The PDK used here is IHP SG13G2 with a modified .lib file: the timing, capacitance and power values were changed, while the .lef, .gds and wire RC files are unchanged. All results below are for the modified .lib, and differ from what the original PDK gives.

`config.mk`:
```
export PLATFORM = ihp-sg13g2
export DESIGN_NAME = icache_param_flat
export DESIGN_NICKNAME = d
export VERILOG_FILES = /design/src/rtl/icache_param_pkg.sv /design/src/rtl/icache_param_if.sv /design/src/rtl/icache_param_data_array.sv /design/src/rtl/icache_param.sv /design/src/flat_wrapper.sv
export SDC_FILE = /design/constraint.sdc
export NUM_CORES = 1
export LEC_CHECK = 0
export BUFFER_PORTS_ARGS = -buffer_cell sg13g2_buf_4
export CAP_MARGIN = 40
export CORE_MARGIN = 18
export CORE_UTILIZATION = 55
export CTS_BUF_LIST = sg13g2_buf_4
export CTS_CLUSTER_DIAMETER = 60
export DETAILED_ROUTE_END_ITERATION = 10
export GPL_ROUTABILITY_DRIVEN = 0
export LIB_FILES = /design/modified/sg13g2_stdcell_typ_1p20V_25C.lib
export PLACE_DENSITY = 0.75
export REMOVE_ABC_BUFFERS = 1
export SLEW_MARGIN = 20
export SYNTH_ARGS = -nofsm -noshare
export SYNTH_HDL_FRONTEND = slang
export SYNTH_SLANG_ARGS = --single-unit
```
`constraint.sdc`:
```
create_clock -name CLK -period 1.8 [get_ports CLK]
set_input_delay 0.18 -clock CLK [delete_from_list [all_inputs] [get_ports CLK]]
set_output_delay 0.18 -clock CLK [all_outputs]
set_load 0.01 [all_outputs]
```
`src/rtl/icache_param_pkg.sv`:
```
// Shared types and address-geometry helpers for the parametrised direct-mapped icache.
package icache_param_pkg;

    typedef logic [31:0] word_t;

    typedef enum logic {
        IDLE = 1'b0,
        FILL = 1'b1
    } state_t;

    function automatic int woff_bits(input int blkwords);
        return $clog2(blkwords);
    endfunction

    function automatic int idx_bits(input int sets);
        return $clog2(sets);
    endfunction

    function automatic int tag_bits(input int sets, input int blkwords);
        return 30 - $clog2(blkwords) - $clog2(sets);
    endfunction

    // A zero-width field still needs a one-bit carrier signal.
    function automatic int field_w(input int n);
        return (n > 0) ? n : 1;
    endfunction

endpackage

```
`src/rtl/icache_param_if.sv`:
```
// Datapath-side fetch port and memory-side refill port of the icache.
// Fetch: imemREN asks for the word at imemaddr; ihit marks imemload valid that cycle.
// Refill: iREN holds iaddr stable; a beat transfers on a cycle with iREN=1 and iwait=0.
interface icache_dp_if;
    import icache_param_pkg::*;
    logic  imemREN;
    word_t imemaddr;
    logic  inval;
    logic  ihit;
    word_t imemload;

    modport master (output imemREN, imemaddr, inval, input ihit, imemload);
    modport slave  (input imemREN, imemaddr, inval, output ihit, imemload);
endinterface

interface icache_mem_if;
    import icache_param_pkg::*;
    logic  iREN;
    word_t iaddr;
    logic  iwait;
    word_t iload;

    modport master (output iREN, iaddr, input iwait, iload);
    modport slave  (input iREN, iaddr, output iwait, iload);
endinterface

```
`src/rtl/icache_param_data_array.sv`:
```
// SETS x BLKWORDS instruction word storage: combinational read, synchronous write.
module icache_data_array
    import icache_param_pkg::*;
#(
    parameter int SETS     = 16,
    parameter int BLKWORDS = 2,
    parameter int IDXW     = idx_bits(SETS),
    parameter int WOFF     = woff_bits(BLKWORDS),
    parameter int WOFFW    = field_w(WOFF)
) (
    input  logic             clk,
    input  logic [IDXW-1:0]  rd_idx_i,
    input  logic [WOFFW-1:0] rd_woff_i,
    output word_t            rd_data_o,
    input  logic             we_i,
    input  logic [IDXW-1:0]  wr_idx_i,
    input  logic [WOFFW-1:0] wr_woff_i,
    input  word_t            wr_data_i
);
    localparam int ADDR_W = IDXW + WOFF;

    word_t             mem_q [2**ADDR_W];
    logic [ADDR_W-1:0] rd_a;
    logic [ADDR_W-1:0] wr_a;

    generate
        if (WOFF == 0) begin : g_one_word
            logic unused_woff;
            assign unused_woff = ^{rd_woff_i, wr_woff_i};
            assign rd_a = rd_idx_i;
            assign wr_a = wr_idx_i;
        end else begin : g_multi_word
            assign rd_a = {rd_idx_i, rd_woff_i};
            assign wr_a = {wr_idx_i, wr_woff_i};
        end
    endgenerate

    assign rd_data_o = mem_q[rd_a];

    always_ff @(posedge clk) begin
        if (we_i) mem_q[wr_a] <= wr_data_i;
    end

endmodule

```
`src/rtl/icache_param.sv`:
```
// Direct-mapped blocking icache with burst refill, global invalidate and hit/miss counters.
module icache_param
    import icache_param_pkg::*;
#(
    parameter int SETS     = 16,
    parameter int BLKWORDS = 2,
    parameter int CNT_W    = 16
) (
    input  logic             CLK,
    input  logic             RST,
    icache_dp_if.slave       dp,
    icache_mem_if.master     mem,
    output logic [CNT_W-1:0] hit_cnt,
    output logic [CNT_W-1:0] miss_cnt,
    output state_t           dbg_state_o
);
    localparam int WOFF  = woff_bits(BLKWORDS);
    localparam int WOFFW = field_w(WOFF);
    localparam int IDXW  = idx_bits(SETS);
    localparam int TAGW  = tag_bits(SETS, BLKWORDS);

    state_t           state_q;
    logic [WOFFW-1:0] wcnt_q;
    logic [TAGW-1:0]  fill_tag_q;
    logic [IDXW-1:0]  fill_idx_q;
    logic [SETS-1:0]  valid_q;
    logic [TAGW-1:0]  tag_q [SETS];
    logic [CNT_W-1:0] hit_cnt_q;
    logic [CNT_W-1:0] miss_cnt_q;

    logic [TAGW-1:0]  req_tag;
    logic [IDXW-1:0]  req_idx;
    logic [WOFFW-1:0] req_woff;
    logic             hit;
    logic             fill_we;
    logic             last_word;
    word_t            rd_data;
    word_t            fill_base;
    logic             unused_byte_off;

    assign req_tag         = dp.imemaddr[31 -: TAGW];
    assign req_idx         = dp.imemaddr[2+WOFF +: IDXW];
    assign req_woff        = dp.imemaddr[2 +: WOFFW] & WOFFW'(BLKWORDS - 1);
    assign unused_byte_off = ^dp.imemaddr[1:0];

    assign hit = (state_q == IDLE) && dp.imemREN && valid_q[req_idx]
                 && (tag_q[req_idx] == req_tag) && !dp.inval;

    assign last_word = (wcnt_q == WOFFW'(BLKWORDS - 1));
    assign fill_we   = (state_q == FILL) && !mem.iwait && !dp.inval;

    icache_data_array #(
        .SETS     (SETS),
        .BLKWORDS (BLKWORDS)
    ) u_data (
        .clk       (CLK),
        .rd_idx_i  (req_idx),
        .rd_woff_i (req_woff),
        .rd_data_o (rd_data),
        .we_i      (fill_we),
        .wr_idx_i  (fill_idx_q),
        .wr_woff_i (wcnt_q),
        .wr_data_i (mem.iload)
    );

    assign dp.ihit     = hit;
    assign dp.imemload = hit ? rd_data : '0;

    // Refill address comes only from latched state, never from imemaddr.
    assign fill_base = {fill_tag_q, fill_idx_q, {(WOFF + 2){1'b0}}};
    assign mem.iREN  = (state_q == FILL);
    assign mem.iaddr = (state_q == FILL) ? (fill_base | (word_t'(wcnt_q) << 2)) : '0;

    assign hit_cnt     = hit_cnt_q;
    assign miss_cnt    = miss_cnt_q;
    assign dbg_state_o = state_q;

    always_ff @(posedge CLK or posedge RST) begin
        if (RST) begin
            state_q    <= IDLE;
            wcnt_q     <= '0;
            fill_tag_q <= '0;
            fill_idx_q <= '0;
            valid_q    <= '0;
            hit_cnt_q  <= '0;
            miss_cnt_q <= '0;
        end else begin
            if (hit) hit_cnt_q <= hit_cnt_q + CNT_W'(1);
            case (state_q)
                IDLE: begin
                    if (dp.imemREN && !hit && !dp.inval) begin
                        state_q    <= FILL;
                        fill_tag_q <= req_tag;
                        fill_idx_q <= req_idx;
                        wcnt_q     <= '0;
                        miss_cnt_q <= miss_cnt_q + CNT_W'(1);
                    end
                end
                FILL: begin
                    if (dp.inval) begin
                        state_q <= IDLE;
                        wcnt_q  <= '0;
                    end else if (!mem.iwait) begin
                        wcnt_q <= wcnt_q + WOFFW'(1);
                        if (last_word) begin
                            valid_q[fill_idx_q] <= 1'b1;
                            state_q             <= IDLE;
                            wcnt_q              <= '0;
                        end
                    end
                end
                default: state_q <= IDLE;
            endcase
            // Invalidate wins over any valid bit set by a completing fill.
            if (dp.inval) valid_q <= '0;
        end
    end

    always_ff @(posedge CLK) begin
        if (fill_we && last_word) tag_q[fill_idx_q] <= fill_tag_q;
    end

endmodule

```
`src/flat_wrapper.sv`:
```
// flat-port wrapper written by rule: the top's interface ports become plain ports
module icache_param_flat import icache_param_pkg::*;
#(
    parameter int SETS     = 16,
    parameter int BLKWORDS = 2,
    parameter int CNT_W    = 16
)
  (CLK, RST, hit_cnt, miss_cnt, dbg_state_o, dp_imemREN, dp_imemaddr, dp_inval, dp_ihit, dp_imemload, mem_iREN, mem_iaddr, mem_iwait, mem_iload);
  icache_dp_if dp_i ();
  icache_mem_if mem_i ();
  input  logic CLK;
  input  logic RST;
  output logic [CNT_W-1:0] hit_cnt;
  output logic [CNT_W-1:0] miss_cnt;
  output state_t dbg_state_o;
  input wire logic [$bits(dp_i.imemREN)-1:0] dp_imemREN;
  input wire logic [$bits(dp_i.imemaddr)-1:0] dp_imemaddr;
  input wire logic [$bits(dp_i.inval)-1:0] dp_inval;
  output wire logic [$bits(dp_i.ihit)-1:0] dp_ihit;
  output wire logic [$bits(dp_i.imemload)-1:0] dp_imemload;
  output wire logic [$bits(mem_i.iREN)-1:0] mem_iREN;
  output wire logic [$bits(mem_i.iaddr)-1:0] mem_iaddr;
  input wire logic [$bits(mem_i.iwait)-1:0] mem_iwait;
  input wire logic [$bits(mem_i.iload)-1:0] mem_iload;
  assign dp_i.imemREN = dp_imemREN;
  assign dp_i.imemaddr = dp_imemaddr;
  assign dp_i.inval = dp_inval;
  assign dp_ihit = dp_i.ihit;
  assign dp_imemload = dp_i.imemload;
  assign mem_iREN = mem_i.iREN;
  assign mem_iaddr = mem_i.iaddr;
  assign mem_i.iwait = mem_iwait;
  assign mem_i.iload = mem_iload;
  icache_param #(.SETS(SETS), .BLKWORDS(BLKWORDS), .CNT_W(CNT_W)) u_core (.CLK(CLK), .RST(RST), .dp(dp_i), .mem(mem_i), .hit_cnt(hit_cnt), .miss_cnt(miss_cnt), .dbg_state_o(dbg_state_o));
endmodule
```
`ihp-sg13g2_excerpts/config.mk`:
```
# From ihp-sg13g2/config.mk (excerpt)
# A value set with ?= is a default, which the design's own settings replace.
export DONT_USE_CELLS += \
sg13g2_lgcp_1 \
sg13g2_sighold \
sg13g2_slgcp_1 \
sg13g2_dfrbp_2
export CORE_MARGIN ?= 17.5
export PLACE_DENSITY ?= 0.65
export MIN_ROUTING_LAYER    ?= Metal2
export MAX_ROUTING_LAYER    ?= Metal5
```
`ihp-sg13g2_excerpts/tech.lef`:
```
# From ihp-sg13g2/lef/sg13g2_tech.lef (excerpt)
LAYER Metal2
  TYPE ROUTING ;
  DIRECTION VERTICAL ;
  PITCH 0.48 ;
  WIDTH 0.20 ;
END Metal2
LAYER Metal3
  TYPE ROUTING ;
  DIRECTION HORIZONTAL ;
  PITCH 0.42 ;
  WIDTH 0.20 ;
END Metal3
LAYER Metal4
  TYPE ROUTING ;
  DIRECTION VERTICAL ;
  PITCH 0.48 ;
  WIDTH 0.20 ;
END Metal4
LAYER Metal5
  TYPE ROUTING ;
  DIRECTION HORIZONTAL ;
  PITCH 0.42 ;
  WIDTH 0.20 ;
END Metal5
# From ihp-sg13g2/lef/sg13g2_stdcell.lef (excerpt)
SITE CoreSite
  CLASS CORE ;
  SIZE 0.48 BY 3.78 ;
END CoreSite
```
`ihp-sg13g2_excerpts/setRC.tcl`:
```
# From ihp-sg13g2/setRC.tcl (excerpt)
# kohm/um and pF/um, for estimates until the routed wires are extracted.
set_layer_rc -layer Metal2 -resistance 2.53519E-03 -capacitance 1.69121E-04
set_layer_rc -layer Metal3 -resistance 1.54329E-03 -capacitance 1.82832E-04
set_layer_rc -layer Metal4 -resistance 6.31424E-04 -capacitance 1.66454E-04
set_layer_rc -layer Metal5 -resistance 6.84051E-04 -capacitance 8.57431E-05
set_wire_rc -signal -resistance 2.07259E-03 -capacitance 1.73072E-04
set_wire_rc -clock -resistance 2.48603E-03 -capacitance 1.44812E-04
```
`ihp-sg13g2_excerpts/modified/cells.lib`:
```
/* modified .lib (not the original values) */
/* Excerpt of the modified library that the flow read. It holds, for a selection of cell families,
   the type with the most total area after synthesis of the first run. It also covers part of the
   worst setup path after layout of the first run. Delay tables are given for some arcs of that
   path, cut to the rows and columns near its slews and loads. Where several tables fit an arc's
   edges, the slowest sets its delay; tables that set no delay on this path are left out. Further
   tables are examples, with their first few index points only. Everything else is left out. */
/* /design/modified/sg13g2_stdcell_typ_1p20V_25C.lib (modified) */
library (sg13g2_stdcell_typ_1p20V_25C) {
  delay_model : table_lookup;
  capacitive_load_unit (1,pf);
  leakage_power_unit : "1pW";
  time_unit : "1ns";
  voltage_unit : "1V";
  nom_voltage : 1.2;
  power_lut_template (POWER_7x7ds1) {
    variable_1 : input_transition_time;
    variable_2 : total_output_net_capacitance;
  }
  lu_table_template (TIMING_DELAY_7x7ds1) {
    variable_1 : input_net_transition;
    variable_2 : total_output_net_capacitance;
  }
  power_lut_template (passive_POWER_7x1ds1) {
    variable_1 : input_transition_time;
  }
  cell (sg13g2_a21oi_1) {
    area : 9.072;
    cell_leakage_power : 111.043;
    pin (Y) {
      direction : "output";
      function : "!((A1*A2)+B1)";
      timing () {
        related_pin : "A1";
        timing_sense : negative_unate;
        timing_type : combinational;
        cell_fall (TIMING_DELAY_7x7ds1) {
          index_1 ("0.0186, 0.0966");
          index_2 ("0.001, 0.0234");
          values ( \
            "0.0213231, 0.0725096", \
            "0.0370616, 0.095195" \
          );
        }
      }
    }
    pin (A1) {
      direction : "input";
      capacitance : 0.00319476;
    }
    pin (A2) {
      direction : "input";
      capacitance : 0.00323246;
    }
    pin (B1) {
      direction : "input";
      capacitance : 0.00305099;
    }
  }
  cell (sg13g2_and2_1) {
    area : 9.072;
    cell_leakage_power : 216.048;
    pin (X) {
      direction : "output";
      function : "(A*B)";
      timing () {
        related_pin : "A";
        timing_sense : positive_unate;
        timing_type : combinational;
        cell_rise (TIMING_DELAY_7x7ds1) {
          index_1 ("0.0186, 0.0966, 0.174");
          index_2 ("0.001, 0.0234, 0.039");
          values ( \
            "0.053038, 0.108066, 0.143028", \
            "0.0787898, 0.134596, 0.169498", \
            "0.0956888, 0.152156, 0.187238" \
          );
        }
      }
    }
    pin (A) {
      direction : "input";
      capacitance : 0.00251713;
    }
    pin (B) {
      direction : "input";
      capacitance : 0.00251076;
    }
  }
  cell (sg13g2_buf_1) {
    area : 7.2576;
    cell_leakage_power : 178.714;
    pin (X) {
      direction : "output";
      function : "A";
      internal_power () {
        related_pin : "A";
        rise_power (POWER_7x7ds1) {
          index_1 ("0.0186, 0.0966");
          index_2 ("0.001, 0.0234, 0.039");
          values ( \
            "0.00834305, 0.00894165, 0.00892628", \
            "0.00794685, 0.0084375, 0.00854963" \
          );
        }
      }
    }
    pin (A) {
      direction : "input";
      capacitance : 0.00192388;
    }
  }
  cell (sg13g2_buf_4) {
    area : 14.5152;
    pin (X) {
      direction : "output";
      function : "A";
      timing () {
        related_pin : "A";
        timing_sense : positive_unate;
        timing_type : combinational;
        cell_rise (TIMING_DELAY_7x7ds1) {
          index_1 ("0.0186, 0.0966");
          index_2 ("0.0936, 0.156, 0.2592");
          values ( \
            "0.143543, 0.186684, 0.257072", \
            "0.185567, 0.228484, 0.299022" \
          );
        }
      }
    }
    pin (A) {
      direction : "input";
      capacitance : 0.00314683;
    }
  }
  cell (sg13g2_dfrbpq_1) {
    area : 48.9888;
    cell_leakage_power : 617.724;
    pin (Q) {
      direction : "output";
      function : "IQ";
      timing () {
        related_pin : "CLK";
        timing_sense : non_unate;
        timing_type : rising_edge;
        cell_rise (TIMING_DELAY_7x7ds1) {
          index_1 ("0.0186, 0.0966");
          index_2 ("0.001, 0.0234, 0.039");
          values ( \
            "0.0875347, 0.124071, 0.148328", \
            "0.108574, 0.145433, 0.169755" \
          );
        }
      }
    }
    pin (CLK) {
      direction : "input";
      capacitance : 0.00274198;
      internal_power () {
        rise_power (passive_POWER_7x1ds1) {
          index_1 ("0.0186, 0.0966, 0.174");
          values ( \
            "0.013919, 0.0134322, 0.0134655" \
          );
        }
      }
    }
    pin (D) {
      direction : "input";
      capacitance : 0.00140542;
    }
    pin (RESET_B) {
      direction : "input";
      capacitance : 0.00503579;
    }
    ff (IQ,IQN) {
      clear : "RESET_B'";
      clocked_on : "CLK";
      next_state : "D";
    }
  }
  cell (sg13g2_inv_1) {
    area : 5.4432;
    cell_leakage_power : 80.0141;
    pin (Y) {
      direction : "output";
      function : "!(A)";
      timing () {
        related_pin : "A";
        timing_sense : negative_unate;
        timing_type : combinational;
        cell_rise (TIMING_DELAY_7x7ds1) {
          index_1 ("0.0186, 0.0966, 0.174");
          index_2 ("0.001, 0.0234");
          values ( \
            "0.0164518, 0.0679175", \
            "0.0318667, 0.101903", \
            "0.0395674, 0.128824" \
          );
        }
      }
    }
    pin (A) {
      direction : "input";
      capacitance : 0.00309685;
    }
  }
  cell (sg13g2_mux2_1) {
    area : 18.144;
    cell_leakage_power : 347.338;
    pin (X) {
      direction : "output";
      function : "(!S*A0)+(S*A1)";
      internal_power () {
        related_pin : "S";
        rise_power (POWER_7x7ds1) {
          index_1 ("0.0186, 0.0966, 0.174");
          index_2 ("0.001, 0.0234, 0.039");
          values ( \
            "0.0130705, 0.0136186, 0.0136582", \
            "0.012939, 0.0134593, 0.0135434", \
            "0.0128941, 0.0133124, 0.0134011" \
          );
        }
      }
    }
    pin (A0) {
      direction : "input";
      capacitance : 0.00230786;
    }
    pin (A1) {
      direction : "input";
      capacitance : 0.00239423;
    }
    pin (S) {
      direction : "input";
      capacitance : 0.00419176;
    }
  }
  cell (sg13g2_mux4_1) {
    area : 38.1024;
    pin (X) {
      direction : "output";
      function : "(A0*(!S0*!S1))+(A1*(S0*!S1))+(A2*(!S0*S1))+(A3*(S0*S1))";
      timing () {
        related_pin : "S0";
        timing_sense : negative_unate;
        timing_type : combinational;
        when : "(A2 * !A3 * S1)";
        cell_fall (TIMING_DELAY_7x7ds1) {
          index_1 ("0.174, 0.3294, 0.6408");
          index_2 ("0.001, 0.0234");
          values ( \
            "0.18957, 0.248492", \
            "0.216699, 0.275482", \
            "0.257229, 0.316208" \
          );
        }
      }
    }
    pin (A0) {
      direction : "input";
      capacitance : 0.00230939;
    }
    pin (A1) {
      direction : "input";
      capacitance : 0.00229058;
    }
    pin (A2) {
      direction : "input";
      capacitance : 0.00230827;
    }
    pin (A3) {
      direction : "input";
      capacitance : 0.00235953;
    }
    pin (S0) {
      direction : "input";
      capacitance : 0.00684649;
    }
    pin (S1) {
      direction : "input";
      capacitance : 0.00416498;
    }
  }
  cell (sg13g2_nand2_1) {
    area : 7.2576;
    cell_leakage_power : 141.367;
    pin (Y) {
      direction : "output";
      function : "!(A*B)";
      timing () {
        related_pin : "B";
        timing_sense : negative_unate;
        timing_type : combinational;
        cell_rise (TIMING_DELAY_7x7ds1) {
          index_1 ("0.0186, 0.0966");
          index_2 ("0.001, 0.0234");
          values ( \
            "0.0185354, 0.0631659", \
            "0.0365656, 0.0934311" \
          );
        }
      }
    }
    pin (A) {
      direction : "input";
      capacitance : 0.00239532;
    }
    pin (B) {
      direction : "input";
      capacitance : 0.00247184;
    }
  }
  cell (sg13g2_nor3_2) {
    area : 16.3296;
    cell_leakage_power : 187.567;
    pin (Y) {
      direction : "output";
      function : "!(A+B+C)";
      timing () {
        related_pin : "A";
        timing_sense : negative_unate;
        timing_type : combinational;
        cell_rise (TIMING_DELAY_7x7ds1) {
          index_1 ("0.0186, 0.0966");
          index_2 ("0.001, 0.0468");
          values ( \
            "0.0384012, 0.150982", \
            "0.0521897, 0.166029" \
          );
        }
      }
    }
    pin (A) {
      direction : "input";
      capacitance : 0.00627806;
    }
    pin (B) {
      direction : "input";
      capacitance : 0.00626946;
    }
    pin (C) {
      direction : "input";
      capacitance : 0.00607332;
    }
  }
  cell (sg13g2_o21ai_1) {
    area : 9.072;
    cell_leakage_power : 241.882;
    pin (Y) {
      direction : "output";
      function : "!((A1+A2)*B1)";
      timing () {
        related_pin : "A1";
        timing_sense : negative_unate;
        timing_type : combinational;
        cell_rise (TIMING_DELAY_7x7ds1) {
          index_1 ("0.0186, 0.0966, 0.174");
          index_2 ("0.001, 0.0234, 0.039");
          values ( \
            "0.062831, 0.210209, 0.311125", \
            "0.0896274, 0.24067, 0.341852", \
            "0.107051, 0.266739, 0.368291" \
          );
        }
      }
    }
    pin (A1) {
      direction : "input";
      capacitance : 0.00313554;
    }
    pin (A2) {
      direction : "input";
      capacitance : 0.00310676;
    }
    pin (B1) {
      direction : "input";
      capacitance : 0.00298496;
    }
  }
  cell (sg13g2_or2_1) {
    area : 9.072;
    cell_leakage_power : 104.554;
    pin (X) {
      direction : "output";
      function : "(A+B)";
      timing () {
        related_pin : "A";
        timing_sense : positive_unate;
        timing_type : combinational;
        cell_rise (TIMING_DELAY_7x7ds1) {
          index_1 ("0.0186, 0.0966, 0.174");
          index_2 ("0.001, 0.0234, 0.039");
          values ( \
            "0.0580577, 0.126011, 0.170747", \
            "0.0963363, 0.164829, 0.209619", \
            "0.121022, 0.19041, 0.235158" \
          );
        }
      }
    }
    pin (A) {
      direction : "input";
      capacitance : 0.00246875;
    }
    pin (B) {
      direction : "input";
      capacitance : 0.00229712;
    }
  }
  cell (sg13g2_tiehi) {
    area : 7.2576;
    cell_leakage_power : 54.0015;
    pin (L_HI) {
      direction : "output";
      function : "1";
    }
  }
  cell (sg13g2_xnor2_1) {
    area : 14.5152;
    cell_leakage_power : 247.354;
    pin (Y) {
      direction : "output";
      function : "!(A^B)";
      timing () {
        related_pin : "A";
        timing_sense : non_unate;
        timing_type : combinational;
        cell_rise (TIMING_DELAY_7x7ds1) {
          index_1 ("0.0186, 0.0966, 0.174");
          index_2 ("0.001, 0.0234");
          values ( \
            "0.0315497, 0.108121", \
            "0.0475239, 0.126778", \
            "0.0574474, 0.142893" \
          );
        }
      }
    }
    pin (A) {
      direction : "input";
      capacitance : 0.00612775;
    }
    pin (B) {
      direction : "input";
      capacitance : 0.00554626;
    }
  }
}
```
Results with the modified .lib:
Cells and area after synthesis of the first run, for the excerpt's cell types:

Cells by type
* dfrbpq_1: number 1503, area of all instances 73630.2 um^2
* mux2_1: number 1513, area of all instances 27451.9 um^2
* mux4_1: number 424, area of all instances 16155.4 um^2
* buf_1: number 343, area of all instances 2489.4 um^2
* nand2_1: number 97, area of all instances 704.0 um^2
* xnor2_1: number 43, area of all instances 624.2 um^2
* buf_4: number 37, area of all instances 537.1 um^2
* and2_1: number 45, area of all instances 408.2 um^2
* a21oi_1: number 40, area of all instances 362.9 um^2
* o21ai_1: number 20, area of all instances 181.4 um^2
* nor3_2: number 11, area of all instances 179.6 um^2
* inv_1: number 30, area of all instances 163.3 um^2
* or2_1: number 2, area of all instances 18.1 um^2
* tiehi: number 1, area of all instances 7.3 um^2
* types not in the excerpt (19): number 270, area of all instances 3229.5 um^2
* total: number 4379, area of all instances 126142.4 um^2

Cell delays on the worst setup path of the routed design of the first run:

Loads are pin plus wire capacitance. Wire resistance can move a delay away from a plain table lookup.

* path kind: input to output
* input arrival: 0.1800 ns

Arcs
* buf_4: arc A to X, edge in and out rise to rise, wire delay to the input 0.0003 ns, input slew 0.0007 ns, load 0.1158 pF, arc delay 0.1455 ns
* buf_2: arc A to X, edge in and out rise to rise, wire delay to the input 0.0022 ns, input slew 0.1245 ns, load 0.0580 pF, arc delay 0.1850 ns
* buf_1: arc A to X, edge in and out rise to rise, wire delay to the input 0.0002 ns, input slew 0.1226 ns, load 0.0728 pF, arc delay 0.2861 ns
* buf_1: arc A to X, edge in and out rise to rise, wire delay to the input 0.0019 ns, input slew 0.2943 ns, load 0.0814 pF, arc delay 0.3487 ns
* buf_1: arc A to X, edge in and out rise to rise, wire delay to the input 0.0024 ns, input slew 0.3283 ns, load 0.0707 pF, arc delay 0.3267 ns
* mux4_1: arc S0 to X, edge in and out rise to fall, wire delay to the input 0.0007 ns, input slew 0.2859 ns, load 0.0074 pF, arc delay 0.2258 ns
* mux4_1: arc A0 to X, edge in and out fall to fall, wire delay to the input 0.0001 ns, input slew 0.0396 ns, load 0.0168 pF, arc delay 0.1638 ns
* nand2_1: arc B to Y, edge in and out fall to rise, wire delay to the input 0.0004 ns, input slew 0.0657 ns, load 0.0037 pF, arc delay 0.0357 ns
* a21oi_1: arc A1 to Y, edge in and out rise to fall, wire delay to the input 0.0000 ns, input slew 0.0387 ns, load 0.0056 pF, arc delay 0.0363 ns
* buf_4: arc A to X, edge in and out fall to fall, wire delay to the input 0.0001 ns, input slew 0.0302 ns, load 0.0143 pF, arc delay 0.0756 ns

* data arrival time: 2.0176 ns
* data required time: 1.6200 ns
* slack: -0.3976 ns

Results with the modified .lib:
==> impl_metrics.xml, run 1 <==
<?xml version="1.0" encoding="UTF-8"?>
<metrics>
  <group name="placement">
    <metric name="pre_cts_ws" unit="ns">-0.6760</metric>
    <metric name="hpwl" unit="um">180300</metric>
    <metric name="buffer_ports.inserted" unit="">163</metric>
  </group>
  <group name="final_layout">
    <metric name="n_antenna_cell" unit="">0</metric>
    <metric name="sequential_cell_area" unit="mm2">0.07363</metric>
    <metric name="final.fill_count" unit="">10100</metric>
    <metric name="final_net_count" unit="">6643</metric>
    <metric name="drive_gt1_frac" unit="">0.1014</metric>
    <metric name="multi_input_comb_area" unit="mm2">0.04744</metric>
    <metric name="layout-area-overhead-vs-synth" unit="%">15.81</metric>
  </group>
  <group name="global_route">
    <metric name="first_pass_grt_wire_length" unit="um">354800</metric>
    <metric name="grt_antenna_before_repair" unit="">2</metric>
    <metric name="globalRoute.totalOverflow" unit="">0</metric>
    <metric name="pin_count_of_the_biggest_net_entering_global_routing" unit="">17</metric>
    <metric name="vias_in_the_first_global_route" unit="">43900</metric>
    <metric name="track_usage" unit="">0.1150</metric>
  </group>
  <group name="clock_tree">
    <metric name="clock_tree.buffer_depth" unit="">4</metric>
    <metric name="clock_latency" unit="ns">0.65</metric>
    <metric name="tritoncts_clock_tree" unit="">done</metric>
    <metric name="cts-root-buf" unit="">sg13g2_buf_4</metric>
    <metric name="tritoncts_num_sinks" unit="">1503</metric>
    <metric name="cts-htree-levels" unit="">5</metric>
    <metric name="cts.clk_slew.worst_paths" unit="ns">0.05</metric>
    <metric name="cts_made_buffers" unit="">248</metric>
  </group>
  <group name="setup_path">
    <metric name="cp_slowest_cell" unit="">sg13g2_buf_1</metric>
    <metric name="cp-end-kind" unit="">output port</metric>
    <metric name="worst_path_most_repeated_cell" unit="">sg13g2_buf_1</metric>
    <metric name="element_type_at_the_critical_path_start" unit="">primary input</metric>
    <metric name="cp_slowest_stage_delay" unit="ns">0.35</metric>
    <metric name="crit_path_cell_trace" unit="">buf_4, buf_2, buf_1, buf_1, buf_1, mux4_1, mux4_1, nand2_1, a21oi_1, buf_4</metric>
    <metric name="arrival" unit="ns">2.02</metric>
    <metric name="critical_path_required" unit="ns">1.62</metric>
    <metric name="crit_fanout" unit="">8</metric>
    <metric name="timing.setup.critical_path_class" unit="">in -&gt; out</metric>
  </group>
  <group name="synthesis">
    <metric name="ys_seq_area_frac" unit="">0.5837</metric>
    <metric name="synth_xor_area_frac" unit="">0.008055</metric>
    <metric name="combinational_family_with_the_most_area_after_synthesis" unit="">multiplexers</metric>
    <metric name="area_fraction_in_and_or_nand_and_nor_cells_after_synthesis" unit="">0.01686</metric>
    <metric name="post_synth_num_cell_types" unit="">33</metric>
    <metric name="register_bit_count_reported_by_yosys" unit="">1503</metric>
    <metric name="synth_compound_gate_area_share" unit="">0.004918</metric>
    <metric name="yosys_warnings" unit="">1</metric>
    <metric name="cell_area_after_synthesis" unit="mm2">0.1261</metric>
    <metric name="yosys_most_used_dff" unit="">sg13g2_dfrbpq_1</metric>
    <metric name="synth_area_leader_cell" unit="">sg13g2_dfrbpq_1</metric>
    <metric name="ys_top_cells_by_count" unit="">sg13g2_mux2_1 (1,513), sg13g2_dfrbpq_1 (1,503), sg13g2_mux4_1 (424)</metric>
    <metric name="synth.mux.area_fraction" unit="">0.3457</metric>
    <metric name="netlist_instances" unit="">4379</metric>
    <metric name="dominant_cell_by_count_in_the_synthesized_netlist" unit="">sg13g2_mux2_1</metric>
    <metric name="synth_area_per_cell" unit="um2">28.81</metric>
    <metric name="synth_top_area_share" unit="">0.5837</metric>
    <metric name="yosys-top-cells-area" unit="">sg13g2_dfrbpq_1 (58%), sg13g2_mux2_1 (22%), sg13g2_mux4_1 (13%), sg13g2_buf_1 (2.0%), sg13g2_buf_2 (0.86%)</metric>
  </group>
  <group name="power_and_ir_drop">
    <metric name="power_leakage" unit="nW">6303</metric>
    <metric name="peakVddDrop" unit="mV">10.19</metric>
    <metric name="design_power_total" unit="mW">89.68</metric>
    <metric name="power.density_cell_area" unit="mW/mm2">613.9</metric>
  </group>
  <group name="floorplanning">
    <metric name="placeableCoreArea" unit="mm2">0.2279</metric>
    <metric name="core.rowCount" unit="">126</metric>
    <metric name="tapcell.inserted" unit="">0</metric>
    <metric name="start_util" unit="">0.5534</metric>
    <metric name="floorplan.io_pins" unit="">168</metric>
    <metric name="die_w" unit="um">514.9</metric>
    <metric name="fp.dieArea" unit="mm2">0.2651</metric>
    <metric name="die_height" unit="um">514.9</metric>
  </group>
  <group name="timing">
    <metric name="final_min_period_over_clock_period" unit="">1.221</metric>
    <metric name="rsz0062_at_grt" unit="">yes</metric>
    <metric name="finalMaxSlewViolations" unit="">0</metric>
    <metric name="fin_worst_skew" unit="ns">0.03988</metric>
    <metric name="timing.hold.ws" unit="ns">0.1278</metric>
    <metric name="period_minus_slack" unit="ns">2.198</metric>
    <metric name="maxSlewHeadroom" unit="">0.8000</metric>
    <metric name="worst_pin_slew" unit="ns">0.5014</metric>
    <metric name="finalWorstSetupSlack" unit="ns">-0.3976</metric>
    <metric name="fmax" unit="MHz">455.0</metric>
    <metric name="report.final.setup_viol" unit="">33</metric>
    <metric name="final_hold_viol_count" unit="">0</metric>
    <metric name="fanout_violations" unit="">1</metric>
  </group>
  <group name="drt">
    <metric name="avgViaCountPerCell" unit="">6.024</metric>
    <metric name="detail_route.first_pass.iterations" unit="">5</metric>
    <metric name="routed_wire_length" unit="um">241200</metric>
    <metric name="wl_per_cell" unit="um">36.44</metric>
    <metric name="detail_route.drc_violations" unit="">0</metric>
    <metric name="detailroute.via_count" unit="">39870</metric>
    <metric name="detail-route-antenna-nets" unit="">0</metric>
    <metric name="drt_iter0_markers" unit="">1583</metric>
  </group>
  <group name="run">
    <metric name="maxCapViolations" unit="">0</metric>
  </group>
  <group name="worst_hold_path">
    <metric name="hold_path.class" unit="">in -&gt; reg</metric>
  </group>
  <group name="outcome">
    <metric name="result_of_the_run" unit="">finished, violations left</metric>
    <metric name="violations" unit="">fanout limit, setup timing</metric>
  </group>
</metrics>
[stage by stage]
stage / setup TNS (ns) / instance area [um2] / std cells / util
after floorplan: -121.45 / 131500 / 5275 / -
after global placement: -41.47 / 139700 / 6197 / 0.6131
after detailed placement: -39.84 / 139700 / 6197 / 0.6131
after CTS: -16.01 / 145400 / 6579 / 0.6377
after global routing: -21.10 / 146100 / 6618 / 0.6409
final: -11.77 / 146100 / 6618 / 0.6409
[placed cells by master (no fill, tap or decap), types with 2 or more instances in the layout]
master / Yosys / layout
sg13g2_nor2b_1: 5 / 5
sg13g2_and2_1: 45 / 45
sg13g2_nor3_2: 11 / 12
sg13g2_or2_1: 2 / 2
sg13g2_nand4_1: 11 / 11
sg13g2_buf_16: 8 / 3
sg13g2_a22oi_1: 3 / 3
sg13g2_dlygate4sd3_1: 0 / 122
sg13g2_inv_2: 2 / 21
sg13g2_tiehi: 1 / 1424
sg13g2_nor2_1: 21 / 19
sg13g2_a221oi_1: 3 / 3
sg13g2_dfrbpq_1: 1503 / 1501
sg13g2_and4_1: 5 / 5
sg13g2_dfrbpq_2: 0 / 2
sg13g2_nand2_2: 1 / 2
sg13g2_nor2_2: 0 / 2
sg13g2_nor3_1: 8 / 7
sg13g2_a21oi_1: 40 / 32
sg13g2_nor4_2: 1 / 2
sg13g2_xor2_1: 27 / 27
sg13g2_nand2_1: 97 / 96
sg13g2_xnor2_1: 43 / 43
sg13g2_mux2_1: 1513 / 1513
sg13g2_a21oi_2: 0 / 8
sg13g2_tielo: 1 / 2
sg13g2_nor4_1: 5 / 4
sg13g2_mux4_1: 424 / 424
sg13g2_nand3_1: 14 / 14
sg13g2_inv_4: 0 / 7
sg13g2_buf_4: 37 / 418
sg13g2_nand2b_1: 14 / 14
sg13g2_o21ai_1: 20 / 20
sg13g2_buf_1: 343 / 567
sg13g2_buf_8: 20 / 9
sg13g2_buf_2: 120 / 185
sg13g2_inv_1: 30 / 43
[cells by family (layout without fill, tap and decap cells)]
logic type	count (synthesis)	in the layout
other	2	1426
muxes	1937	1937
AOI/OAI and AO/OA	66	66
xor gates and xnor gates	70	70
DFF	1503	1503
and+or+nand+nor	241	241
buffers and inverters	560	1375
[power breakdown]
| group | switching [mW] | internal, mW |
|---|---|---|
| Combinational | 2.56 | 6.39 |
| Clock | 7.50 | 7.77 |
| Sequential | 1.47 | 64.0 |
[metal layers]
metal   GRT usage  vias to the layer above  routed length, um
Metal2     0.2689                    18920             126600
Metal4  0.0007942                        6               2480
Metal5          0                        -                 30
Metal3     0.1965                      301             112100
Metal1          -                    20640                  -
[layout make-up]
class / instances / area share
inverter: 32 / 0.001217
clock buffer: 255 / 0.02534
tie: 1426 / 0.07084
sequential: 1503 / 0.5040
clock inverter: 39 / 0.001950
timing repair buffer: 1049 / 0.07187
multi-input combinational: 2314 / 0.3248
[worst max-delay path: cells and delay by family]
kind / cells / cell delay [ns]
compound gates: 1 / 0.04
buf+inv: 6 / 1.39
mux: 2 / 0.39
simple gates: 1 / 0.04
[path summary, 6_finish.rpt]
path | end | cells after the start | startpoint | slack, ns
setup reg to reg | u_core.u_data.mem_q[9][5] | 8 | u_core.dbg_state_o | 0.10
hold / removal | u_core.fill_idx_q[0] | 5 | dp_imemaddr[3] | 0.13
min in group asynchronous | u_core.hit_cnt[5] | 3 | RST | 0.17
max in group asynchronous | u_core.valid_q[14] | 6 | RST | 0.98
hold reg to reg | u_core.hit_cnt[15] | 1 | u_core.hit_cnt[15] | 0.16
setup / recovery | dp_imemload[20] | 10 | dp_imemaddr[4] | -0.40
[sequential cells by signal, summed over array words and instances, names as in the netlist]
register / count
u_core.dbg_state_o: 1
u_core.hit_cnt: 16
u_core.last_word: 1
u_core.fill_idx_q: 4
u_core.u_data.mem_q: 1024
u_core.miss_cnt: 16
u_core.valid_q: 16
u_core.tag_q: 400
u_core.fill_tag_q: 25
[timing repair]
item / CTS / global route
gates resized for setup: 32 / 18
setup buffers: 16 / 3
endpoints found under the hold margin: 1059 / 117
pin swaps: 4 / 2
cloned: 0 / 0
hold buffers: 81 / 41
endpoints found under the setup margin: 39 / 173
Power figures use the tool's default switching activity.
==> inputs of run 2 (changes only) <==
- SKIP_CTS_REPAIR_TIMING: unset -> 1
Results with the modified .lib:
==> impl_metrics.xml, run 2 (same netlist as run 1, synthesis figures left out) <==
<?xml version="1.0" encoding="UTF-8"?>
<metrics>
  <group name="final_layout">
    <metric name="drive_gt1_frac" unit="">0.1012</metric>
    <metric name="most_common_cell_after_layout_fill_and_taps_aside" unit="">sg13g2_mux2_1</metric>
    <metric name="final_net_count" unit="">6643</metric>
    <metric name="reg_top3" unit="">u_core.u_data.mem_q: 1024 flops, u_core.tag_q: 400 flops, u_core.fill_tag_q: 25 flops</metric>
    <metric name="most_used_cells_in_the_layout_excluding_fill_and_tap_cells" unit="">sg13g2_mux2_1 (1,513), sg13g2_dfrbpq_1 (1,501), sg13g2_tiehi (1,424), sg13g2_buf_1 (571), sg13g2_mux4_1 (424)</metric>
    <metric name="instances_no_fill" unit="">6619</metric>
    <metric name="post-route-util" unit="">0.6408</metric>
    <metric name="finalInstanceArea" unit="mm2">0.1461</metric>
    <metric name="layout-area-overhead-vs-synth" unit="%">15.78</metric>
    <metric name="largest_reg_flops" unit="">1024</metric>
    <metric name="most_flop_heavy_register" unit="">u_core.u_data.mem_q</metric>
  </group>
  <group name="timing">
    <metric name="rsz0062_at_grt" unit="">yes</metric>
    <metric name="finalWorstSetupSlack" unit="ns">-0.4058</metric>
    <metric name="fmax" unit="MHz">453.4</metric>
    <metric name="final_hold_viol_count" unit="">0</metric>
    <metric name="final_min_period_over_clock_period" unit="">1.225</metric>
    <metric name="setup_total_negative_slack" unit="ns">-12.07</metric>
    <metric name="finalMaxSlewViolations" unit="">0</metric>
    <metric name="fanout_violations" unit="">1</metric>
    <metric name="period_minus_slack" unit="ns">2.206</metric>
    <metric name="maxSlewHeadroom" unit="">0.7933</metric>
    <metric name="timing.hold.ws" unit="ns">0.1190</metric>
    <metric name="worst_pin_slew" unit="ns">0.5183</metric>
    <metric name="fin_worst_skew" unit="ns">0.04021</metric>
    <metric name="report.final.setup_viol" unit="">33</metric>
  </group>
  <group name="placement">
    <metric name="pre_cts_ws" unit="ns">-0.6760</metric>
    <metric name="buffer_ports.inserted" unit="">163</metric>
    <metric name="hpwl" unit="um">180300</metric>
    <metric name="place_area" unit="mm2">0.1397</metric>
    <metric name="dp.cells" unit="">6197</metric>
  </group>
  <group name="drt">
    <metric name="avgViaCountPerCell" unit="">6.024</metric>
    <metric name="drt_iter0_markers" unit="">1572</metric>
    <metric name="routed_wire_length" unit="um">242300</metric>
    <metric name="detail_route.drc_violations" unit="">0</metric>
    <metric name="detailroute.via_count" unit="">39880</metric>
    <metric name="detail_route.first_pass.iterations" unit="">5</metric>
    <metric name="detail-route-antenna-nets" unit="">0</metric>
    <metric name="wl_per_cell" unit="um">36.61</metric>
  </group>
  <group name="global_route">
    <metric name="track_usage" unit="">0.1142</metric>
    <metric name="first_pass_grt_wire_length" unit="um">352100</metric>
    <metric name="globalRoute.totalOverflow" unit="">0</metric>
    <metric name="pin_count_of_the_biggest_net_entering_global_routing" unit="">17</metric>
    <metric name="vias_in_the_first_global_route" unit="">43480</metric>
    <metric name="grt_antenna_before_repair" unit="">3</metric>
  </group>
  <group name="setup_path">
    <metric name="timing.setup.critical_path_class" unit="">in -&gt; out</metric>
    <metric name="worstReg2RegStart" unit="">u_core.dbg_state_o</metric>
    <metric name="arrival" unit="ns">2.03</metric>
    <metric name="element_type_at_the_critical_path_start" unit="">primary input</metric>
    <metric name="cp-end-kind" unit="">output port</metric>
    <metric name="rrSetupSlack" unit="ns">0.09</metric>
    <metric name="r2r-end" unit="">u_core.u_data.mem_q[23][12]</metric>
    <metric name="critical_path_required" unit="ns">1.62</metric>
    <metric name="crit_fanout" unit="">8</metric>
    <metric name="reg2reg_depth" unit="">8</metric>
  </group>
  <group name="clock_tree">
    <metric name="cts-root-buf" unit="">sg13g2_buf_4</metric>
    <metric name="clock_tree.buffer_depth" unit="">4</metric>
    <metric name="cts-htree-levels" unit="">5</metric>
    <metric name="cts_made_buffers" unit="">248</metric>
    <metric name="tritoncts_num_sinks" unit="">1503</metric>
    <metric name="cts.clk_slew.worst_paths" unit="ns">0.05</metric>
    <metric name="tritoncts_clock_tree" unit="">done</metric>
    <metric name="clock_latency" unit="ns">0.66</metric>
  </group>
  <group name="power_and_ir_drop">
    <metric name="peakVddDrop" unit="mV">10.19</metric>
    <metric name="power_leakage" unit="nW">6301</metric>
    <metric name="design_power_total" unit="mW">89.68</metric>
    <metric name="power.density_cell_area" unit="mW/mm2">614.1</metric>
  </group>
  <group name="floorplanning">
    <metric name="placeableCoreArea" unit="mm2">0.2279</metric>
    <metric name="die_height" unit="um">514.9</metric>
    <metric name="die_w" unit="um">514.9</metric>
    <metric name="core.rowCount" unit="">126</metric>
    <metric name="tapcell.inserted" unit="">0</metric>
    <metric name="fp.dieArea" unit="mm2">0.2651</metric>
    <metric name="floorplan.io_pins" unit="">168</metric>
    <metric name="start_util" unit="">0.5534</metric>
  </group>
  <group name="worst_hold_path">
    <metric name="hold_path.class" unit="">in -&gt; reg</metric>
    <metric name="timing.hold.worst_path_depth" unit="">5</metric>
    <metric name="min_from" unit="">dp_imemaddr[3]</metric>
    <metric name="min_to" unit="">u_core.fill_idx_q[0]</metric>
  </group>
  <group name="outcome">
    <metric name="violations" unit="">fanout limit, setup timing</metric>
    <metric name="result_of_the_run" unit="">finished, violations left</metric>
  </group>
  <group name="run">
    <metric name="maxCapViolations" unit="">0</metric>
  </group>
</metrics>
run 2: changes by cell type in the layout (fill, tap and decap cells not counted):
cell                  previous run  this run
sg13g2_a21oi_1                  32        31
sg13g2_a21oi_2                   8         9
sg13g2_antennanp                 0         1
sg13g2_buf_1                   567       571
sg13g2_buf_16                    3         2
sg13g2_buf_2                   185       186
sg13g2_buf_4                   418       414
sg13g2_buf_8                     9        11
sg13g2_dlygate4sd3_1           122       120
run 2: worst max-delay path: stages:
cell and delay [ns]:
sg13g2_buf_4 0.14, sg13g2_buf_2 0.18, sg13g2_buf_2 0.19, sg13g2_buf_1 0.27, sg13g2_buf_1 0.20, sg13g2_buf_1 0.30, sg13g2_mux4_1 0.22, sg13g2_mux4_1 0.14
sg13g2_nand2_1 0.04, sg13g2_a21oi_1 0.06, sg13g2_buf_8 0.09
run 2: layout make-up:
type | instances | area, um2
antenna | 1 | 5.443
clock buffer | 255 | 3701
clock inverter | 39 | 284.9
fill | 10110 | 81880
inverter | 32 | 177.8
multi-input combinational | 2314 | 47450
sequential | 1503 | 73630
tie | 1426 | 10350
timing repair buffer | 1049 | 10450
run 2: worst max-delay path by stage:
stage,from,endpoint,slack (ns),depth (start not counted)
after global placement,dp_imemaddr[3],dp_imemload[0],-0.69,16
after detailed placement,dp_imemaddr[5],dp_imemload[12],-0.68,15
final,dp_imemaddr[4],dp_imemload[14],-0.41,11
after global routing,u_core.tag_q[9][15],dp_imemload[22],-0.68,14
after CTS,u_core.tag_q[9][15],dp_imemload[12],-0.90,13
after floorplan,dp_imemaddr[3],u_core.fill_idx_q[0],-1.14,9
run 2: where the power goes:
group | internal (mW) | switching [mW]
combinational | 6.38 | 2.57
clock | 7.77 | 7.51
sequential | 64.0 | 1.46
run 2: routing by layer:
metal	routed length (um)	global-route usage	part of all wire	vias to the layer above
Metal4	3061	0.001090	0.013	4
Metal5	36	0	0.00015	-
Metal2	126600	0.2660	0.52	18860
Metal3	112600	0.1957	0.46	373
Metal1	-	-	-	20640
==> inputs of run 3 (changes only) <==
- CELL_PAD_IN_SITES_DETAIL_PLACEMENT: unset -> 1
- CELL_PAD_IN_SITES_GLOBAL_PLACEMENT: unset -> 1
- PLACE_DENSITY: 0.75 -> unset
- PLACE_DENSITY_LB_ADDON: unset -> 0.1
Results with the modified .lib:
==> impl_metrics.xml, run 3 (same netlist as run 1, synthesis figures left out) <==
<?xml version="1.0" encoding="UTF-8"?>
<metrics>
  <group name="outcome">
    <metric name="result_of_the_run" unit="">finished, violations left</metric>
    <metric name="violations" unit="">fanout limit, setup timing</metric>
  </group>
  <group name="setup_path">
    <metric name="cp_slowest_stage_delay" unit="ns">0.14</metric>
    <metric name="element_type_at_the_critical_path_start" unit="">flip-flop</metric>
    <metric name="crit_fanout" unit="">8</metric>
    <metric name="worst_path_most_repeated_cell" unit="">sg13g2_buf_4</metric>
    <metric name="timing.setup.critical_path_class" unit="">reg -&gt; out</metric>
    <metric name="cp-end-kind" unit="">output port</metric>
    <metric name="critical_path.startpoint" unit="">u_core.tag_q[12][17]</metric>
    <metric name="arrival" unit="ns">2.07</metric>
    <metric name="cp_slowest_cell" unit="">sg13g2_nor4_1</metric>
    <metric name="worstReg2RegStart" unit="">u_core.tag_q[12][17]</metric>
    <metric name="critical_path_required" unit="ns">1.62</metric>
    <metric name="crit_path_cell_trace" unit="">mux4_1, mux2_1, xor2_1, mux2_1, nor4_1, and4_1, nand4_1, buf_4, buf_16, buf_8, buf_4, inv_1, buf_4</metric>
  </group>
  <group name="timing">
    <metric name="setup_total_negative_slack" unit="ns">-13.11</metric>
    <metric name="timing.hold.ws" unit="ns">0.1019</metric>
    <metric name="final_hold_viol_count" unit="">0</metric>
    <metric name="report.final.setup_viol" unit="">33</metric>
    <metric name="rsz0062_at_grt" unit="">yes</metric>
    <metric name="finalMaxSlewViolations" unit="">0</metric>
    <metric name="maxSlewHeadroom" unit="">0.7862</metric>
    <metric name="fanout_violations" unit="">2</metric>
    <metric name="worst_pin_slew" unit="ns">0.5361</metric>
    <metric name="fin_worst_skew" unit="ns">0.03905</metric>
    <metric name="finalWorstSetupSlack" unit="ns">-0.4541</metric>
    <metric name="fmax" unit="MHz">443.6</metric>
    <metric name="period_minus_slack" unit="ns">2.254</metric>
    <metric name="final_min_period_over_clock_period" unit="">1.252</metric>
  </group>
  <group name="power_and_ir_drop">
    <metric name="power_leakage" unit="nW">5731</metric>
    <metric name="switchingPower" unit="mW">11.78</metric>
    <metric name="design_power_total" unit="mW">90.03</metric>
    <metric name="power.share.sequential" unit="">0.727</metric>
    <metric name="p_int" unit="mW">78.24</metric>
    <metric name="peakVddDrop" unit="mV">18.78</metric>
    <metric name="power.density_cell_area" unit="mW/mm2">615.1</metric>
    <metric name="clock_power_share" unit="">0.172</metric>
    <metric name="p_comb_frac" unit="">0.101</metric>
    <metric name="power.switching_fraction" unit="">0.1309</metric>
  </group>
  <group name="floorplanning">
    <metric name="die_w" unit="um">514.9</metric>
    <metric name="tapcell.inserted" unit="">0</metric>
    <metric name="start_util" unit="">0.5534</metric>
    <metric name="floorplan.io_pins" unit="">168</metric>
    <metric name="core.rowCount" unit="">126</metric>
    <metric name="fp.dieArea" unit="mm2">0.2651</metric>
    <metric name="placeableCoreArea" unit="mm2">0.2279</metric>
    <metric name="die_height" unit="um">514.9</metric>
  </group>
  <group name="drt">
    <metric name="routed-wl-metal4" unit="um">2753</metric>
    <metric name="routed_wire_length" unit="um">261000</metric>
    <metric name="detail_route.first_pass.iterations" unit="">5</metric>
    <metric name="detail_route.drc_violations" unit="">0</metric>
    <metric name="wl_per_cell" unit="um">39.25</metric>
    <metric name="wl_metal2" unit="um">141600</metric>
    <metric name="detail-route-antenna-nets" unit="">0</metric>
    <metric name="drt_iter0_markers" unit="">1722</metric>
    <metric name="wl_metal3" unit="um">116600</metric>
    <metric name="detailroute.via_count" unit="">40280</metric>
    <metric name="avgViaCountPerCell" unit="">6.059</metric>
  </group>
  <group name="final_layout">
    <metric name="most_common_cell_after_layout_fill_and_taps_aside" unit="">sg13g2_mux2_1</metric>
    <metric name="most_flop_heavy_register" unit="">u_core.u_data.mem_q</metric>
    <metric name="final_net_count" unit="">6654</metric>
    <metric name="most_used_cells_in_the_layout_excluding_fill_and_tap_cells" unit="">sg13g2_mux2_1 (1,513), sg13g2_dfrbpq_1 (1,503), sg13g2_tiehi (1,424), sg13g2_buf_1 (542)</metric>
    <metric name="finalInstanceArea" unit="mm2">0.1464</metric>
    <metric name="reg_top3" unit="">u_core.u_data.mem_q: 1024 flops, u_core.tag_q: 400 flops, u_core.fill_tag_q: 25 flops</metric>
    <metric name="layout-area-overhead-vs-synth" unit="%">16.03</metric>
    <metric name="drive_gt1_frac" unit="">0.1057</metric>
    <metric name="largest_reg_flops" unit="">1024</metric>
  </group>
  <group name="global_route">
    <metric name="first_pass_grt_wire_length" unit="um">374000</metric>
    <metric name="grt_antenna_before_repair" unit="">3</metric>
    <metric name="track_usage" unit="">0.1228</metric>
    <metric name="pin_count_of_the_biggest_net_entering_global_routing" unit="">17</metric>
    <metric name="vias_in_the_first_global_route" unit="">44560</metric>
    <metric name="globalRoute.totalOverflow" unit="">0</metric>
  </group>
  <group name="clock_tree">
    <metric name="clock_tree.buffer_depth" unit="">4</metric>
    <metric name="cts-root-buf" unit="">sg13g2_buf_4</metric>
    <metric name="clock_latency" unit="ns">0.68</metric>
    <metric name="tritoncts_clock_tree" unit="">done</metric>
    <metric name="tritoncts_num_sinks" unit="">1503</metric>
    <metric name="cts_made_buffers" unit="">249</metric>
    <metric name="cts.clk_slew.worst_paths" unit="ns">0.06</metric>
    <metric name="cts-htree-levels" unit="">5</metric>
  </group>
  <group name="placement">
    <metric name="buffer_ports.inserted" unit="">163</metric>
    <metric name="hpwl" unit="um">193200</metric>
    <metric name="place_area" unit="mm2">0.1399</metric>
  </group>
  <group name="worst_hold_path">
    <metric name="min_from" unit="">dp_imemaddr[15]</metric>
    <metric name="hold_path.class" unit="">in -&gt; reg</metric>
  </group>
  <group name="run">
    <metric name="maxCapViolations" unit="">0</metric>
  </group>
</metrics>
==> run 3: worst max-delay path: cells and delay by family, from the launching register on <==
kind | cells | cell delay [ns]
mux | 3 | 0.33
flops | 1 | 0.11
buf+inv | 6 | 0.48
xor+xnor | 1 | 0.10
simple gates | 3 | 0.37
==> run 3: power groups by stage <==
stage / registers, mW / logic (mW) / clock network [mW]
final: 65.5 / 9.07 / 15.5
after global routing: 65.7 / 9.63 / 16.8
after CTS: 65.5 / 8.76 / 15.5
after detailed placement: 66.4 / 8.69 / 0
after global placement: 66.3 / 8.54 / 0
after floorplan: 65.8 / 6.24 / 0
==> run 3: final cells by class <==
class,count,area (um2)
flip-flops and latches,1503,73630
multi-input cells,2314,47410
clock buffers,257,3730
repair buffers,1059,10690
diodes,4,21.77
fillers,12150,81560
clock inverters,53,357.4
tie cells,1426,10350
inverters,32,177.8
==> run 3: through the flow <==
stage,instances,setup slack (ns),util
6_report,6648,-0.4541,0.6422
3_5_place_dp,6211,-0.6720,0.6138
5_1_grt,6644,-0.7933,0.6421
2_1_floorplan,5275,-1.139,-
3_3_place_gp,6211,-0.6462,0.6138
4_1_cts,6521,-0.8517,0.6318
==> run 3: worst paths after layout <==
kind	endpoint	slack (ns)	cells past startpoint
min in group asynchronous	u_core.fill_tag_q[15]	0.30	3
hold reg to reg	u_core.miss_cnt[15]	0.16	1
hold / removal	u_core.hit_cnt[4]	0.10	10
setup / recovery	dp_ihit	-0.45	13
setup reg to reg	u_core.fill_tag_q[11]	0.11	14
max in group asynchronous	u_core.valid_q[8]	1.09	5
==> run 3: routing by layer <==
metal / track usage / vias to the layer above / part of all wire
Metal3: 0.2016 / 335 / 0.45
Metal1: - / 20710 / -
Metal2: 0.2971 / 19230 / 0.54
Metal5: 0 / - / 0.000054
Metal4: 0.001324 / 2 / 0.011
